### src/rtl/prio_irq_ctrl.sv
// Registered priority encoder with rising-edge event capture, eligibility mask,
// fixed-priority or round-robin selection and a valid/ack handshake.
module prio_irq_ctrl #(
  parameter int N = 8,
  parameter int MODE = 0,
  localparam int W = $clog2(N)
) (
  input  logic         clk,
  input  logic         rst_n,
  input  logic [N-1:0] req,
  input  logic [N-1:0] mask,
  input  logic         ack,
  output logic         valid,
  output logic [W-1:0] code,
  output logic         idle
);

  typedef enum logic [0:0] {
    IDLE = 1'b0,
    BUSY = 1'b1
  } state_t;

  state_t       state_r, state_s;
  logic [N-1:0] req_q_r;
  logic [N-1:0] pending_r, pending_s;
  logic [W-1:0] code_r, code_s;
  logic [W-1:0] ptr_r, ptr_s;
  logic         valid_r, valid_s;
  logic [N-1:0] set_s;
  logic [N-1:0] clr_s;
  logic [N-1:0] elig_s;
  logic         xfer_s;

  function automatic logic [W-1:0] pick_fixed(input logic [N-1:0] e);
    logic [W-1:0] w;
    w = '0;
    for (int i = 0; i < N; i++) begin
      if (e[i]) begin
        w = W'(i);
      end
    end
    return w;
  endfunction

  // Search upward from start, wrapping at N rather than at 2^W.
  function automatic logic [W-1:0] pick_rr(input logic [N-1:0] e, input logic [W-1:0] start);
    logic [W-1:0] w;
    logic         hit;
    int           idx;
    w   = '0;
    hit = 1'b0;
    for (int k = 0; k < N; k++) begin
      idx = int'(start) + k;
      if (idx >= N) begin
        idx = idx - N;
      end
      if (!hit && e[idx]) begin
        w   = W'(idx);
        hit = 1'b1;
      end
    end
    return w;
  endfunction

  // Event capture, grant selection and handshake next-state logic.
  always_comb begin
    set_s     = req & ~req_q_r;
    elig_s    = pending_r & mask;
    xfer_s    = (state_r == BUSY) && ack;
    clr_s     = '0;
    state_s   = state_r;
    valid_s   = valid_r;
    code_s    = code_r;
    ptr_s     = ptr_r;
    for (int i = 0; i < N; i++) begin
      clr_s[i] = xfer_s && (code_r == W'(i));
    end
    case (state_r)
      IDLE: begin
        if (elig_s != '0) begin
          state_s = BUSY;
          valid_s = 1'b1;
          code_s  = (MODE == 1) ? pick_rr(elig_s, ptr_r) : pick_fixed(elig_s);
        end else begin
          state_s = IDLE;
        end
      end
      BUSY: begin
        if (ack) begin
          state_s = IDLE;
          valid_s = 1'b0;
          if (MODE == 1) begin
            ptr_s = (code_r == W'(N - 1)) ? {W{1'b0}} : code_r + {{(W-1){1'b0}}, 1'b1};
          end else begin
            ptr_s = '0;
          end
        end else begin
          state_s = BUSY;
        end
      end
      default: begin
        state_s = IDLE;
        valid_s = 1'b0;
      end
    endcase
    // A fresh edge on the channel being acknowledged outranks the clear.
    pending_s = (pending_r & ~clr_s) | set_s;
  end

  // State registers; reset drops pending events and any outstanding grant.
  always_ff @(posedge clk or negedge rst_n) begin
    if (!rst_n) begin
      req_q_r   <= '0;
      pending_r <= '0;
      state_r   <= IDLE;
      code_r    <= '0;
      ptr_r     <= '0;
      valid_r   <= 1'b0;
    end else begin
      req_q_r   <= req;
      pending_r <= pending_s;
      state_r   <= state_s;
      code_r    <= code_s;
      ptr_r     <= ptr_s;
      valid_r   <= valid_s;
    end
  end

  assign valid = valid_r;
  assign code  = code_r;
  assign idle  = (state_r == IDLE) && (pending_r == '0);

endmodule

### config.mk
export PLATFORM = asap7
export DESIGN_NAME = prio_irq_ctrl
export DESIGN_NICKNAME = d
export VERILOG_FILES = /design/src/rtl/prio_irq_ctrl.sv
export SDC_FILE = /design/constraint.sdc
export NUM_CORES = 1
export LEC_CHECK = 0
export BUFFER_PORTS_ARGS = -buffer_cell BUFx2_ASAP7_75t_R
export CAP_MARGIN = 20
export CORE_UTILIZATION = 49
export CORNER = BC
export CTS_CLUSTER_DIAMETER = 30
export DETAILED_ROUTE_END_ITERATION = 6
export GPL_TIMING_DRIVEN = 0
export PLACE_DENSITY = 0.74
export SYNTH_ARGS = -nofsm -noshare
export SYNTH_HDL_FRONTEND = slang
export SYNTH_SLANG_ARGS = --single-unit
export TNS_END_PERCENT = 10
### constraint.sdc
# times in ps, capacitances in fF
create_clock -name clk -period 455 [get_ports clk]
set_input_delay 45.5 -clock clk [delete_from_list [all_inputs] [get_ports clk]]
set_output_delay 45.5 -clock clk [all_outputs]
set_load 2 [all_outputs]
==> results of run 1 <==
kinds of logic (layout without fill, tap and decap cells):
group,Yosys count,count (layout),share of synthesized area
other,1,21,0.00320
buffers and inverters,17,44,0.0672
and+or+nand+nor,16,16,0.118
AOI/OAI and AO/OA,27,27,0.229
DFF,21,21,0.582
routing by layer:
layer / global-route usage / share of wire / vias up
M7: 0 / 0 / -
M6: 0 / 0 / 0
M5: 0.0257 / 0.040 / 0
M4: 0.0244 / 0.092 / 18
M3: 0.134 / 0.52 / 55
M2: 0.129 / 0.34 / 533
M1: - / - / 365
where the power goes:
part | internal (W) | leakage (nW) | total [W] | switching [W]
Sequential | 0.0000906 | 2.60 | 0.000107 | 0.0000163
Clock | 0.0000105 | 0.196 | 0.0000341 | 0.0000236
Combinational | 0.0000433 | 4.53 | 0.0000917 | 0.0000484
path summary, 6_finish.rpt:
path,to,depth (start not counted),slack [ps],start
max,idle,4,243,state_r
min,req_q_r[2],1,6,req[2]
max reg2reg,code[0],5,290,pending_r[1]
min reg2reg,pending_r[4],1,40,req_q_r[4]
max in group asynchronous,pending_r[4],1,425,rst_n
min in group asynchronous,req_q_r[2],1,13,rst_n
through the flow:
step | power (W) | setup WS [ps] | utilization | hold WS (ps) | area [µm²]
after floorplan | 0.000179 | 300 | - | 28.6 | 14.6
after global placement | 0.000198 | 287 | 0.645 | 39.0 | 17.3
after detailed placement | 0.000200 | 286 | 0.645 | 39.4 | 17.3
after CTS | 0.000233 | 243 | 0.657 | 5.72 | 17.6
after global routing | 0.000240 | 238 | 0.657 | 2.55 | 17.6
final | 0.000233 | 243 | 0.657 | 5.73 | 17.6
critical path: stages (launching register included):
cell	delay (ps)
DFFASRHQNx1	53
BUFx6f	20
AND3x1	19
AND4x1	22
BUFx2	15
state kept, by name, indices dropped and copies added, names as in the netlist:
name / cells
pending_r: 8
req_q_r: 8
code: 3
state_r: 1
valid: 1
area by class of cell:
type	instances	area, µm²	share of cell area
well taps	38	1.11	0.0628
tie cells	21	0.919	0.0521
clock buffers	3	0.219	0.0124
repair buffers	23	1.68	0.0950
clock inverters	1	0.0875	0.00496
multi-input cells	43	4.75	0.269
plain buffers	1	0.146	0.00826
inverters	16	0.773	0.0438
flip-flops and latches	21	7.96	0.451
cells in the final DEF, fill, tap and decap left out, drive strengths merged:
master / Yosys / layout
DFFASRHQN: 21 / 21
AO22: 11 / 11
AO32: 2 / 2
NAND2: 4 / 4
OA21: 5 / 5
TIEHI: 1 / 21
OR3: 4 / 4
INV: 16 / 17
AND3: 1 / 1
BUF: 1 / 27
AOI22: 1 / 1
AO21: 6 / 6
OR4: 2 / 2
OR5: 3 / 3
AND4: 2 / 2
OAI21: 2 / 2
==> metrics, run 1 <==
Synth top cells by count 21 x DFFASRHQNx1, 11 x INVx1, 8 x AO22x1; Seq cells post-synth 21; RePlAce Congestion 0.510; Syn. warnings 1; maximum VDD drop 4.59 mV; WL final 250 µm; H-Tree Depth 1; Residual DRC 0; Synth Instances 82; Core Area 26.9 µm²; Final setup viols 0; global-route wire length before repair 416 µm; Die ar. 53.0 µm²; crit path DAT 167 ps; Filler cells 163; WL M2 86 µm; starting DRC count in detailed routing 29; # nets final 149; drt first pass iters 3; Setup crit end kind primary output; Slew HR 0.788; CTS Root Cell BUFx2; Area Overhead vs Synth 29.0%; WP data required 410 ps; Hold-fix buffers, CTS 0; ys flop type DFFASRHQNx1; fin cells 167; initial core utilization 0.509; hpwl dp 203 µm; routed wl M3 130 µm; postcts setup bufs 0; CTS Buf Count 3; LEAKAGE 7.32 nW; crit-path max FO 10; status finished clean; Via-to-Cell Ratio 5.81; final slew viol count 0; CTS tree built; WL M4 23 µm; Avg Cell Area, Syn 0.167 µm²; Min-Delay Path Class in2reg; vias 971; antenna violation net count after detailed routing 0; Cell Pwr Density 13200 mW/mm²; period utilization 0.467; Worst-Margin Slew 67.7 ps; placed instance count 163; most frequent cell after synthesis DFFASRHQNx1; vias in the first global route 1014; Die Span X 7.28 µm; Async SR Flop Fraction 1.00; die height 7.28 µm; largest cells by area after synthesis DFFASRHQNx1 58%, AO22x1 7.7%, AO21x1 3.8%; post-synth top area cell DFFASRHQNx1; # IOs 24; IO buf count 23; Final Skew 3.24 ps; worst setup path class reg2out; Clock Sinks 21; fin crit period 212 ps; final hold vios 0; Worst-Skew Late Latency 36 ps; Tot GR Track Use 0.0639; mapped cell area 13.7 µm²; register area share after synthesis 0.582; row count 19; Fin Setup TNS 0 ps; gr ovfl total 0; Clock Path Buffers 2; RSZ-0062 raised after global routing false; f_max 4710 MHz; pin count of the biggest net entering global routing 22; post-DR wirelength/cell 1.50 µm; Antenna Cells 0; Distinct cells, synth 20; CTS resizes 0; critical path startpoint category flop; Worst-path clk slew 29 ps; share of cells above drive strength 1 0.333; Max-cap violations 0; post-synth top area share 0.582
No activity file was read; power rests on OpenSTA's default activity.
==> inputs of run 2 (changes only) <==
==> constraint.sdc (replaced) <==
# times in ps, capacitances in fF
create_clock -name clk -period 220 [get_ports clk]
set_input_delay 22 -clock clk [delete_from_list [all_inputs] [get_ports clk]]
set_output_delay 22 -clock clk [all_outputs]
set_load 2 [all_outputs]
==> run 2 against run 1 <==
Effect of this change:
- utilization increased by 4.9 points
- count of clock-buffer cells in the layout unchanged
- hold slack got worse by 4.5 ps
- clock skew increased by 0.34 ps
- critical endpoint unchanged
- combinational power increased by 110%
- via count increased by 7.2%
- total power increased by 110%
- critical path depth unchanged
- global-route usage increased by 0.36 points
- clock power increased by 100%
- non-clock buffer count increased by 18
- design area increased by 7.4%
==> metrics, run 2 (synthesized netlist as in run 1, its figures left out) <==
RSZ-0062 raised after global routing false; placed instance count 163 (unchanged); max incr delay on CP 54 ps (about the same); Residual DRC 0 (unchanged); maximum VDD drop 9.53 mV (+110%); Setup crit end kind primary output; starting DRC count in detailed routing 30 (+3.4%); Worst-Skew Late Latency 36 ps (about the same); WP buf/inv 2 (unchanged); crit-path max FO 10 (unchanged); CTS tree built; CTS Buf Count 3 (unchanged); commonest non-fill, non-tap cell in the layout BUFx2; worst setup path class reg2out; vias 1041 (+7.2%); Fin Setup TNS 0 ps (unchanged); commonest non-fill, non-tap cells in the layout 44 x BUFx2, 21 x DFFASRHQNx1, 21 x TIEHIx1, 11 x INVx1, 8 x AO22x1; RePlAce Congestion 0.510 (unchanged); Die ar. 53.0 µm² (unchanged); antenna violation net count after detailed routing 0 (unchanged); final hold vios 0 (unchanged); Cell Pwr Density 25700 mW/mm² (+95%); CTS Root Cell BUFx2; share of cells above drive strength 1 0.415 (+0.0816); Clock Sinks 21 (unchanged); Clock Path Buffers 2 (unchanged); Filler cells 157 (-3.7%); final slew viol count 0 (unchanged); global-route wire length before repair 442 µm (+6.3%); die height 7.28 µm (unchanged); Slowest-stage cell, CP DFFASRHQNx1; pin count of the biggest net entering global routing 22 (unchanged); post-DR wirelength/cell 1.42 µm (-5.0%); Slew HR 0.792 (+0.00403); vias in the first global route 1096 (+8.1%); f_max 5290 MHz; drt first pass iters 2 (-1); Tot GR Track Use 0.0675 (+0.00356); LEAKAGE 8.11 nW (+11%); WL final 263 µm (+5.2%); final core utilization 0.705 (+0.0488); Worst-path clk slew 29 ps (about the same); crit path DAT 167 ps (about the same); fin crit period 189 ps; Area Overhead vs Synth 38.6%; Final Skew 3.58 ps (+0.339 ps); Min-Delay Path Class in2async; Antenna Cells 0 (unchanged); status finished clean; Final setup viols 0 (unchanged); Worst path top cell family by delay flip-flops; period utilization 0.859; Via-to-Cell Ratio 5.63 (-3.2%); gr ovfl total 0 (unchanged); WP data required 198 ps (-211 ps); hpwl dp 203 µm (unchanged); Worst-Margin Slew 66.4 ps (-1.29 ps); Core Area 26.9 µm² (unchanged); critical path startpoint category flop; IO buf count 23 (unchanged); # nets final 167 (+12%); # IOs 24 (unchanged); fin cells 185 (+11%); row count 19 (unchanged); H-Tree Depth 1 (unchanged); Die Span X 7.28 µm (unchanged); Max-cap violations 0 (unchanged); worst path cell trace BUFx6f -> AND3x1 -> AND4x1 -> BUFx2; initial core utilization 0.509 (unchanged)
[run 2: changes by cell type in the layout (fill, tap and decap cells not counted), sizes merged]
cell  delta
BUF     +18
[run 2: timing repair]
item / CTS / global route
setup endpoints to repair: 0 / 0
resized for setup: 0 / 0
setup buffers: 0 / 0
hold endpoints to repair: 39 / 0
hold buffers: 18 / 0
[run 2: layout make-up]
type	instances	area (µm²)	share of cell area
flip-flops and latches	21	7.96	0.420
multi-input cells	43	4.75	0.251
repair buffers	41	2.99	0.158
well taps	38	1.11	0.0585
tie cells	21	0.919	0.0485
inverters	16	0.773	0.0408
clock buffers	3	0.219	0.0115
plain buffers	1	0.146	0.00769
clock inverters	1	0.0875	0.00462
[run 2: worst register-to-register path: cells and delay by family (launching register included)]
kind,cells,stage delay (ps)
AO/OA/AOI/OAI,2,42
flip-flops,1,47
buffers and inverters,1,11
AND/OR/NAND/NOR,2,53
[run 2: per-layer routing]
metal  GRT usage  share of wire  routed length (µm)
M7             0              0                   0
M6             0              0                   0
M5        0.0332          0.057                  15
M4        0.0227          0.099                  26
M3         0.144           0.50                 131
M2         0.132           0.34                  90
[run 2: power by group]
group / switching [W] / internal (W) / leakage (nW)
combinational: 0.000101 / 0.0000948 / 5.31
sequential: 0.0000340 / 0.000187 / 2.60
clock: 0.0000481 / 0.0000217 / 0.196
[run 2: worst paths after layout]
check | end | slack [ps] | startpoint | cells after the start
worst max-delay path | idle | 31 | state_r | 4
worst min-delay path | pending_r[2] | 1 | rst_n | 2
worst max register to register | code[0] | 54 | pending_r[1] | 5
worst min register to register | pending_r[4] | 40 | req_q_r[4] | 1
max in group asynchronous | pending_r[4] | 201 | rst_n | 2
min in group clk | state_r | 2 | ack | 3
[run 2: metrics by stage]
stage          setup WS, ps  hold WS, ps  instance area [µm²]  power [W]
5_1_grt                26.9        0.886                 19.0   0.000504
3_5_place_dp           59.5         23.9                 17.3   0.000414
4_1_cts                31.4         2.27                 19.0   0.000488
3_3_place_gp           61.2         23.9                 17.3   0.000409
2_1_floorplan          66.5         5.10                 14.6   0.000371
6_report               31.1         1.22                 19.0   0.000487
==> inputs of run 3 (changes only) <==
--- a/config.mk
+++ b/config.mk
@@ -12,6 +12,7 @@
 export CTS_CLUSTER_DIAMETER = 30
 export DETAILED_ROUTE_END_ITERATION = 6
 export GPL_TIMING_DRIVEN = 0
+export HOLD_SLACK_MARGIN = 12.0
 export PLACE_DENSITY = 0.74
 export SYNTH_ARGS = -nofsm -noshare
 export SYNTH_HDL_FRONTEND = slang
==> constraint.sdc (replaced) <==
# times in ps, capacitances in fF
create_clock -name clk -period 230 [get_ports clk]
set_input_delay 23 -clock clk [delete_from_list [all_inputs] [get_ports clk]]
set_output_delay 23 -clock clk [all_outputs]
set_load 2 [all_outputs]
==> run 3 against run 2 <==
Effect of this change:
- first-iteration DRC count up 3.3%
- total power down 3.3%
- sequential cell count unchanged
- register-to-register slack better by 9.7 ps
- wire length up 3.4%
- combinational power down 2%
- die area unchanged
- largest power group unchanged
==> metrics, run 3 (synthesized netlist as in run 1, its figures left out) <==
f_max 5260 MHz; post-route setup slack 39.8 ps (+8.77 ps); final slew viol count 0 (unchanged); hpwl dp 203 µm (unchanged); RePlAce Congestion 0.510 (unchanged); initial core utilization 0.509 (unchanged); period utilization 0.827; Residual DRC 0 (unchanged); Worst-Skew Late Latency 36 ps (about the same); post-DR wirelength/cell 1.39 µm (-1.9%); Area Overhead vs Synth 43.9%; fin crit period 190 ps; Hold-fix buffers, CTS 28 (+10); WL final 272 µm (+3.4%); Fin Setup TNS 0 ps (unchanged); worst setup path class reg2out; worst path cell trace BUFx6f -> AND3x1 -> AND4x1 -> BUFx2; Core Area 26.9 µm² (unchanged); Die Span X 7.28 µm (unchanged); share of cells above drive strength 1 0.452 (+0.0373); CP startpoint state_r; WP data required 207 ps (+9 ps); CTS Buf Count 3 (unchanged); Slowest-stage cell, CP DFFASRHQNx1; Via-to-Cell Ratio 5.60 (-0.48%); vias 1092 (+4.9%); global-route wire length before repair 456 µm (+3.2%); pin count of the biggest net entering global routing 22 (unchanged); crit path DAT 167 ps (about the same); Final setup viols 0 (unchanged); drt first pass iters 3 (+1); H-Tree Depth 1 (unchanged); commonest non-fill, non-tap cells in the layout 54 x BUFx2, 21 x DFFASRHQNx1, 21 x TIEHIx1, 11 x INVx1, 8 x AO22x1; WP buf/inv 2 (unchanged); # nets final 177 (+6.0%); Tot GR Track Use 0.0694 (+0.00199); crit-path max FO 10 (unchanged); CTS resizes 0 (unchanged); CTS tree built; row count 19 (unchanged); postcts setup bufs 0 (unchanged); starting DRC count in detailed routing 31 (+3.3%); antenna violation net count after detailed routing 0 (unchanged); status finished clean; # IOs 24 (unchanged); IO buf count 23 (unchanged); max incr delay on CP 53 ps (about the same); Die ar. 53.0 µm² (unchanged); Worst-path clk slew 29 ps (about the same); Slew HR 0.783 (-0.00927); CTS Root Cell BUFx2; gr ovfl total 0 (unchanged); Antenna Cells 0 (unchanged); Cell Pwr Density 23900 mW/mm² (-6.9%); maximum VDD drop 9.24 mV (-3.0%); Post-Place Worst Slack 69.5 ps (+10.0 ps); RSZ-0062 raised after global routing false; vias in the first global route 1120 (+2.2%); Setup crit end kind primary output; Worst-Margin Slew 69.4 ps (+2.97 ps); final hold vios 0 (unchanged); Critical R2R Launch pending_r[1]; Final Skew 3.70 ps (+0.122 ps); Max-cap violations 0 (unchanged); critical path startpoint category flop; commonest non-fill, non-tap cell in the layout BUFx2; Min-Delay Path Class in2async; Worst path top cell family by delay flip-flops; die height 7.28 µm (unchanged); LEAKAGE 8.54 nW (+5.4%); Clock Path Buffers 2 (unchanged); Clock Sinks 21 (unchanged)
## run 3: cell types whose count changed in the layout (fill, tap and decap cells not counted)
cell   change
BUFx2     +10
## run 3: worst reg2reg max path: stages (launching register included)
cell         delay (ps)
DFFASRHQNx1          47
INVx1                11
AO22x1               24
OR4x2                37
NAND2x2              16
OA21x2               19
## run 3: per-layer routing
| metal | vias up | wire length [µm] | track usage |
|---|---|---|---|
| M7 | - | 0 | 0 |
| M6 | 0 | 0 | 0 |
| M5 | 0 | 14 | 0.0316 |
| M4 | 18 | 24 | 0.0236 |
| M3 | 64 | 137 | 0.144 |
| M2 | 589 | 95 | 0.143 |
| M1 | 421 | - | - |
## run 3: area by class of cell
| class | instances | area, µm² |
|---|---|---|
| Sequential cell | 21 | 7.96 |
| Fill cell | 152 | 7.19 |
| Multi-Input combinational cell | 43 | 4.75 |
| Timing Repair Buffer | 51 | 3.72 |
| Tap cell | 38 | 1.11 |
| Tie cell | 21 | 0.919 |
| Inverter | 16 | 0.773 |
| Clock buffer | 3 | 0.219 |
| Buffer | 1 | 0.146 |
| Clock inverter | 1 | 0.0875 |
## run 3: path summary, 6_finish.rpt
path | endpoint | cells past startpoint | slack (ps)
hold / removal | pending_r[2] | 3 | 13
max in group asynchronous | req_q_r[7] | 3 | 198
setup reg to reg | code[0] | 5 | 64
setup / recovery | idle | 4 | 40
min in group clk | state_r | 4 | 15
hold reg to reg | pending_r[4] | 1 | 40
## run 3: power by group
group	internal (W)	total (W)	switching (W)
Clock	0.0000208	0.0000674	0.0000466
Sequential	0.000179	0.000211	0.0000323
Combinational	0.0000935	0.000192	0.0000983
## run 3: through the flow
| step | power [W] | hold slack [ps] | util | std cells | instance area, µm² |
|---|---|---|---|---|---|
| after CTS | 0.000470 | 14.6 | 0.733 | 195 | 19.7 |
| after floorplan | 0.000354 | 6.10 | - | 102 | 14.6 |
| final | 0.000471 | 13.0 | 0.733 | 195 | 19.7 |
| after detailed placement | 0.000396 | 24.9 | 0.645 | 163 | 17.3 |
| after global routing | 0.000486 | 12.7 | 0.733 | 195 | 19.7 |
| after global placement | 0.000392 | 24.9 | 0.645 | 163 | 17.3 |
